<file path="src/rtl/regfile_sb.sv">
// regfile_sb: register file with a per-register scoreboard.
//
// Holds NREG x XLEN storage and NREG pending bits. Index 0 always reads as
// zero and is never pending. An accepted issue marks its destination
// pending. A writeback stores the data and clears the pending bit. Reads are
// combinational. When BYPASS=1, a writeback in the same cycle is forwarded
// to a matching read port.
//
// Ports:
//   clk      in   sole clock, rising edge
//   rst_n    in   asynchronous active-low reset
//   W_en     in   writeback enable
//   Rd       in   writeback register index      [AW]
//   Wr_data  in   writeback data                [XLEN]
//   Rs1/Rs2  in   read port indices             [AW]
//   Iss_en   in   issue request
//   Iss_rd   in   destination of issuing instr  [AW]
//   Rd_data1/Rd_data2 out  read data            [XLEN]
//   Busy1/Busy2       out  read index has an outstanding write
//   Stall             out  issue blocked this cycle
module regfile_sb #(
    parameter int XLEN   = 32,
    parameter int NREG   = 32,
    parameter int AW     = $clog2(NREG),
    parameter int BYPASS = 1
) (
    input  logic            clk,
    input  logic            rst_n,
    input  logic            W_en,
    input  logic [AW-1:0]   Rd,
    input  logic [XLEN-1:0] Wr_data,
    input  logic [AW-1:0]   Rs1,
    input  logic [AW-1:0]   Rs2,
    input  logic            Iss_en,
    input  logic [AW-1:0]   Iss_rd,
    output logic [XLEN-1:0] Rd_data1,
    output logic [XLEN-1:0] Rd_data2,
    output logic            Busy1,
    output logic            Busy2,
    output logic            Stall
);

    logic [XLEN-1:0] r_regs [NREG];
    logic [NREG-1:0] r_pend;

    // Forwarding and issue are qualified with rst_n. This keeps every output
    // at zero while reset is held, even if W_en or Iss_en is asserted then.
    logic w_wen;
    logic w_iss;
    logic w_byp1;
    logic w_byp2;
    logic w_busy1;
    logic w_busy2;
    logic w_waw;
    logic w_stall;
    logic w_iss_set;
    logic [XLEN-1:0] w_rd1;
    logic [XLEN-1:0] w_rd2;

    assign w_wen  = W_en & rst_n;
    assign w_iss  = Iss_en & rst_n;
    assign w_byp1 = (BYPASS != 0) && w_wen && (Rd == Rs1) && (Rs1 != {AW{1'b0}});
    assign w_byp2 = (BYPASS != 0) && w_wen && (Rd == Rs2) && (Rs2 != {AW{1'b0}});

    // r_pend[0] is held at zero, so index 0 is never busy.
    assign w_busy1 = r_pend[Rs1] & ~w_byp1;
    assign w_busy2 = r_pend[Rs2] & ~w_byp2;

    // A pending destination blocks issue, unless that same register is being
    // written back in this cycle. This applies even without bypass.
    assign w_waw     = r_pend[Iss_rd] & ~(w_wen && (Rd == Iss_rd));
    assign w_stall   = w_iss & (w_busy1 | w_busy2 | w_waw);
    assign w_iss_set = w_iss & ~w_stall & (Iss_rd != {AW{1'b0}});

    // Read port 1 mux: zero register, forwarded writeback, or stored value.
    always_comb begin
        w_rd1 = {XLEN{1'b0}};
        if (Rs1 == {AW{1'b0}}) begin
            w_rd1 = {XLEN{1'b0}};
        end else if (w_byp1) begin
            w_rd1 = Wr_data;
        end else begin
            w_rd1 = r_regs[Rs1];
        end
    end

    // Read port 2 mux: zero register, forwarded writeback, or stored value.
    always_comb begin
        w_rd2 = {XLEN{1'b0}};
        if (Rs2 == {AW{1'b0}}) begin
            w_rd2 = {XLEN{1'b0}};
        end else if (w_byp2) begin
            w_rd2 = Wr_data;
        end else begin
            w_rd2 = r_regs[Rs2];
        end
    end

    // Register storage. Writes to index 0 are dropped.
    always_ff @(posedge clk or negedge rst_n) begin
        if (!rst_n) begin
            for (int i = 0; i < NREG; i++) begin
                r_regs[i] <= {XLEN{1'b0}};
            end
        end else if (W_en && (Rd != {AW{1'b0}})) begin
            r_regs[Rd] <= Wr_data;
        end else begin
            r_regs[Rd] <= r_regs[Rd];
        end
    end

    // Pending bits. An accepted issue takes priority over a clearing
    // writeback to the same index.
    always_ff @(posedge clk or negedge rst_n) begin
        if (!rst_n) begin
            r_pend <= {NREG{1'b0}};
        end else begin
            r_pend[0] <= 1'b0;
            for (int i = 1; i < NREG; i++) begin
                if (w_iss_set && (Iss_rd == AW'(i))) begin
                    r_pend[i] <= 1'b1;
                end else if (W_en && (Rd == AW'(i))) begin
                    r_pend[i] <= 1'b0;
                end else begin
                    r_pend[i] <= r_pend[i];
                end
            end
        end
    end

    assign Rd_data1 = w_rd1;
    assign Rd_data2 = w_rd2;
    assign Busy1    = w_busy1;
    assign Busy2    = w_busy2;
    assign Stall    = w_stall;

endmodule

</file>
<file path="config.mk">
export PLATFORM = ihp-sg13g2
export DESIGN_NAME = regfile_sb
export DESIGN_NICKNAME = d
export VERILOG_FILES = /design/src/rtl/regfile_sb.sv
export SDC_FILE = /design/constraint.sdc
export NUM_CORES = 2
export LEC_CHECK = 0
export ABC_AREA = 1
export BUFFER_PORTS_ARGS = -buffer_cell sg13g2_buf_2
export CAP_MARGIN = 40
export CORE_MARGIN = 20
export CORE_UTILIZATION = 60
export DETAILED_ROUTE_END_ITERATION = 6
export PLACE_DENSITY_LB_ADDON = 0.12
export SKIP_LAST_GASP = 1
export SLEW_MARGIN = 15
export SYNTH_ARGS = -nofsm -noshare
export SYNTH_HDL_FRONTEND = slang
export SYNTH_SLANG_ARGS = --single-unit
</file>
<file path="constraint.sdc">
create_clock -name clk -period 1.9 [get_ports clk]
set_clock_uncertainty 0.15 [all_clocks]
set_input_delay 0.285 -clock clk [delete_from_list [all_inputs] [get_ports clk]]
set_output_delay 0.285 -clock clk [all_outputs]
set_load 0.02 [all_outputs]
</file>
Yosys cells after proc, flatten, opt, wreduce, memory -nomap -nowiden. Index checks and enable logic that the tools add are counted.

Word-level logic and storage cells: 344. Flip-flop bits (word level): 1055. Input port bits: 56. Output and inout port bits: 67.

Equality and inequality tests: 65. Magnitude comparators: 7. Reductions and logical operators: 106. Mux-type cells: 86. Bitwise logic cells: 17.

Operators by type and width (count): $bwmux 1024 (2); $mux 1024 (1); $bmux 32 s5 (3); $mux 32 (11); $demux 32 s5 (1); $eq 5x5->1 const B (32); $eq 5x4->1 const B (16); $logic_and 1x1->1 (69); $mux 1 (65); $reduce_bool 2->1 (31); $eq 5x3->1 const B (8); $eq 5x2->1 const B (4); $reduce_bool 5->1 (4); $ge 6x6->1 const B (3); $lt 5x6->1 const B (3); $not 5->6 (3); $bmux 1 s5 (3); $eq 5x5->1 (3); $eq 5x1->1 const B (2); $logic_not 5->1 (2); $and 1x1->1 (8); $lt 6x1->1 const B (1); $not 1->1 (4); $or 1x1->1 (2).

Logic depth before layout (Yosys ltp).
Depth after elaboration: 13. Gate-level depth with buffers: 19. Depth with buffers taken out: 15.

Least setup slack after synthesis. OpenSTA, ideal clock, no wires.

Path kind: input to output. Start point: in Rs2[2]. End point: out Rd_data2[16]. Path buffers: 6. Stages on the path: 14. Path slack: 0.101 ns. Arrival: 1.364 ns. Cells stage by stage: buf_8 nor2_2 buf_4 inv_4 nor3_2 buf_2 nor3_2 and2_1 buf_8 inv_1 buf_4 buf_8 o21ai_1 a21oi_1.

Word-level cells in the longest chain between the ends: 6. Elaborated cells on any way between the ends: 11. Classes of those cells: eq/ne: 1; mux: 5; bitwise: 1; reduce/logical: 4.

RTL lines: from (decl) (RTL line 33) `input logic [AW-1:0] Rs2,`; $not 5->6 (implied by the code) (RTL line 95) `w_rd2 = r_regs[Rs2];`; $bmux 32 s5 (RTL line 95); $mux 32 (implied by the code) (2 in series) (RTL line 95); $mux 32 (RTL line 92) `end else if (w_byp2) begin`; $mux 32 * (RTL line 90) `if (Rs2 == {AW{1'b0}}) begin`; to (decl) (RTL line 37) `output logic [XLEN-1:0] Rd_data2,`.

Mark *: on every way between the ends. The rest lies on a longest branch, timed or not. The select of a mux whose other input is x is not followed.

Worst setup path after layout.
Start point: in Rs2[2]. End point: out Rd_data2[26].

Same word-level chain as after synthesis.

==> impl_metrics.tcl <==
set metrics [dict create \
    power.internal_mw 57.44 \
    gp_congestion 0.5979 \
    worst_hold_slack_ns 0.07175 \
    drt-total-wl_mm 428.6 \
    dp_hpwl_mm 326.0 \
    p_clk_frac 0.280 \
    die_h_um 502.4 \
    antennaDiodeCount 0 \
    io_pins 123 \
    crit_arrival_ns 1.69 \
    place_ws_ns -0.5429 \
    core_region_area_um2 211200 \
    setup_violations 97 \
    dr.pass1.iters 6 \
    max_slew_margin 0.7780 \
    max_freq_ghz 0.4696 \
    grt_pass1_wl_mm 596.5 \
    postLayoutSetupSlackWorst_ns -0.2297 \
    drtIter0Drc 8871 \
    post-route-util 0.7420 \
    cts_max_path_buffers 4 \
    grt_pass1_vias 70620 \
    drv_fanout 1 \
    htree_levels 5 \
    ys_warn_count 1 \
    hp-start "r_regs[993]" \
    syn_avg_cell_area_um2 14.23 \
    combPwrFrac 0.185 \
    p_leak_nw 5049 \
    syn-num-nets 9068 \
    die_x_um 502.4 \
    synth_seq_cells 1055 \
    area_growth_pct 22.17 \
    worstSetupPathType "in2out" \
    cap_viol_max_count 0 \
    crit_fanout 8 \
    swShare 0.2537 \
    clk_pin_slew_worst_paths_ns 0.02 \
    tightestPinTransition_ns 0.5567 \
    row_count 121 \
    ant_nets 0 \
    slew_viol_final 0 \
    grt_overflow 0 \
    synth_top_flop_cell "dfrbpq_1" \
    syn_area_um2 128300 \
    crit_start "Rs2[2]" \
    num_vias 78380 \
    port_buffers 122 \
    clk_latency_ns 0.43 \
    setup.worst_path.end_class "output pin" \
    clock_sinks 1055 \
    violations "max-fanout violations, negative setup slack" \
    synth_cell_types 35 \
    seq_area_frac_synth 0.4030 \
    drive_gt1_frac 0.2350 \
    finalCritPeriodShare 1.121 \
    design.die.area_um2 252400 \
    avgRoutedWirePerCell_um 43.51 \
    nets 9904 \
    power_frac_seq 0.535 \
    hold_violations 0 \
    critPathMaxStageDelay_ns 0.23 \
    rsz0062_at_grt "true" \
    grt_max_degree 17 \
    cts_tree "built" \
    nWellTaps 0 \
    drc_errors 0 \
    critical_path.reg2reg.startpoint "r_pend[3]" \
    min_period_ns 2.130 \
    power_density_nw_per_um2 491.1 \
    critPathSlowestCell "o21ai_1" \
    switching_power_mw 19.52 \
    num-fill-cells 8920 \
    antenna_found_initial 1 \
    critPathLaunchType "input port" \
    crit_chain "buf_16 > nor2_2 > buf_8 > buf_16 > buf_16 > buf_8 > a22oi_1 > a21oi_1 > or2_1 > o21ai_1 > nand3_1 > a21oi_2 > buf_8" \
    vias_per_cell 7.956 \
    worstPathRequired_ns 1.46 \
    initial_core_util 0.6074 \
    status "finished with violations" \
    syn_inst 9012 \
    peakVddDrop_v 0.03366 \
    track_usage 0.2087 \
    clockRootBuffer "buf_16" \
    hold_path.class "reg2reg" \
    numCtsBuffers 181 \
]
-- logic make-up after synthesis --
| logic type | Yosys count | share of synthesized area |
|---|---|---|
| compound gates | 3694 | 0.2898 |
| simple gates | 2261 | 0.1399 |
| buf+inv | 1995 | 0.1665 |
| flops | 1055 | 0.4030 |
| xor+xnor | 5 | 0.0005659 |
| mux | 2 | 0.0002830 |
-- synth_stat cells, drive strengths merged (33+ instances only) --
library cell / n / share of area
nor3: 67 / 0.0054
a22oi: 802 / 0.068
inv: 311 / 0.014
a221oi: 214 / 0.024
nor4: 52 / 0.0046
a21o: 33 / 0.0033
nand3: 430 / 0.030
o21ai: 774 / 0.055
nor2: 1305 / 0.075
a21oi: 1871 / 0.14
buf: 1684 / 0.15
dfrbpq: 1055 / 0.40
nand2: 340 / 0.019
-- stage by stage --
stage	cell area, um^2	instances	TNS [ns]	power [mW]
after CTS	152800	9779	-8.930	75.27
final	156700	9851	-10.17	76.96
after global placement	139900	9514	-266.87	52.84
after global routing	156700	9851	-15.27	78.87
after floorplan	128300	9012	0	49.47
after detailed placement	140000	9528	-294.66	53.42
-- final timing paths --
path | to | slack, ns | cells past startpoint
setup reg to reg | r_pend[31] | -0.02 | 16
hold / removal | r_regs[993] | 0.07 | 0
max in group asynchronous | r_pend[4] | 0 | 7
hold reg to reg | r_regs[993] | 0.07 | 0
setup / recovery | Rd_data2[26] | -0.23 | 13
min in group asynchronous | r_regs[294] | 0.19 | 3
-- layer usage --
layer   up-vias  routed length (um)  track usage
Metal5        -                6497     0.005144
Metal1    33710                   -            -
Metal3     7679              187200       0.3367
Metal2    36360              168800       0.4545
Metal4      629               66090      0.05342
-- registers in the layout, indices dropped and copies added (netlist names) --
| signal | flops |
|---|---|
| r_regs | 1024 |
| r_pend | 31 |
-- cell type report --
| cell class | instances | area (um^2) | area share |
|---|---|---|---|
| Clock buffer | 185 | 8392 | 0.05355 |
| Clock inverter | 1 | 5.443 | 0.00003473 |
| Inverter | 311 | 1980 | 0.01263 |
| Multi-Input combinational cell | 5962 | 56240 | 0.3589 |
| Sequential cell | 1055 | 51830 | 0.3307 |
| Timing Repair Buffer | 2337 | 38270 | 0.2442 |
-- repair_timing --
action / CTS / global route
setup buffers: 66 / 85
setup endpoints to repair: 67 / 68
endpoints found under the hold margin: 21 / 0
pin swaps: 183 / 283
resized for setup: 459 / 442
hold buffers: 8 / 0
-- power groups by stage --
stage          sequential [mW]  clock (mW)  combinational, mW
4_1_cts                   40.8        21.3               13.2
5_1_grt                   41.5        22.1               15.3
3_5_place_dp              40.9           0               12.5
6_report                  41.2        21.5               14.2
3_3_place_gp              40.8           0               12.0
2_1_floorplan             37.8           0               11.6
-- worst max-delay path: cells and delay by family --
kind | cells | cell delay (ns)
buffers and inverters | 6 | 0.50
AND/OR/NAND/NOR | 3 | 0.38
AO/OA/AOI/OAI | 4 | 0.51
-- placed cells by master (no fill, tap or decap), types with 37 or more instances in the layout --
cell type / Yosys / routed
a21oi_1: 1698 / 1591
dfrbpq_1: 1055 / 972
nand2_2: 6 / 49
buf_4: 169 / 264
a22oi_1: 802 / 802
nor4_1: 50 / 50
inv_2: 19 / 43
buf_8: 184 / 620
nand2_1: 334 / 291
buf_1: 906 / 778
buf_2: 361 / 447
dfrbpq_2: 0 / 83
nor2_2: 39 / 57
a221oi_1: 214 / 214
nor2_1: 1266 / 1248
buf_16: 64 / 405
o21ai_1: 774 / 774
nand3_1: 430 / 430
inv_1: 279 / 246
nor3_2: 12 / 37
a21oi_2: 173 / 280
No activity file was read; power rests on OpenSTA's default activity.
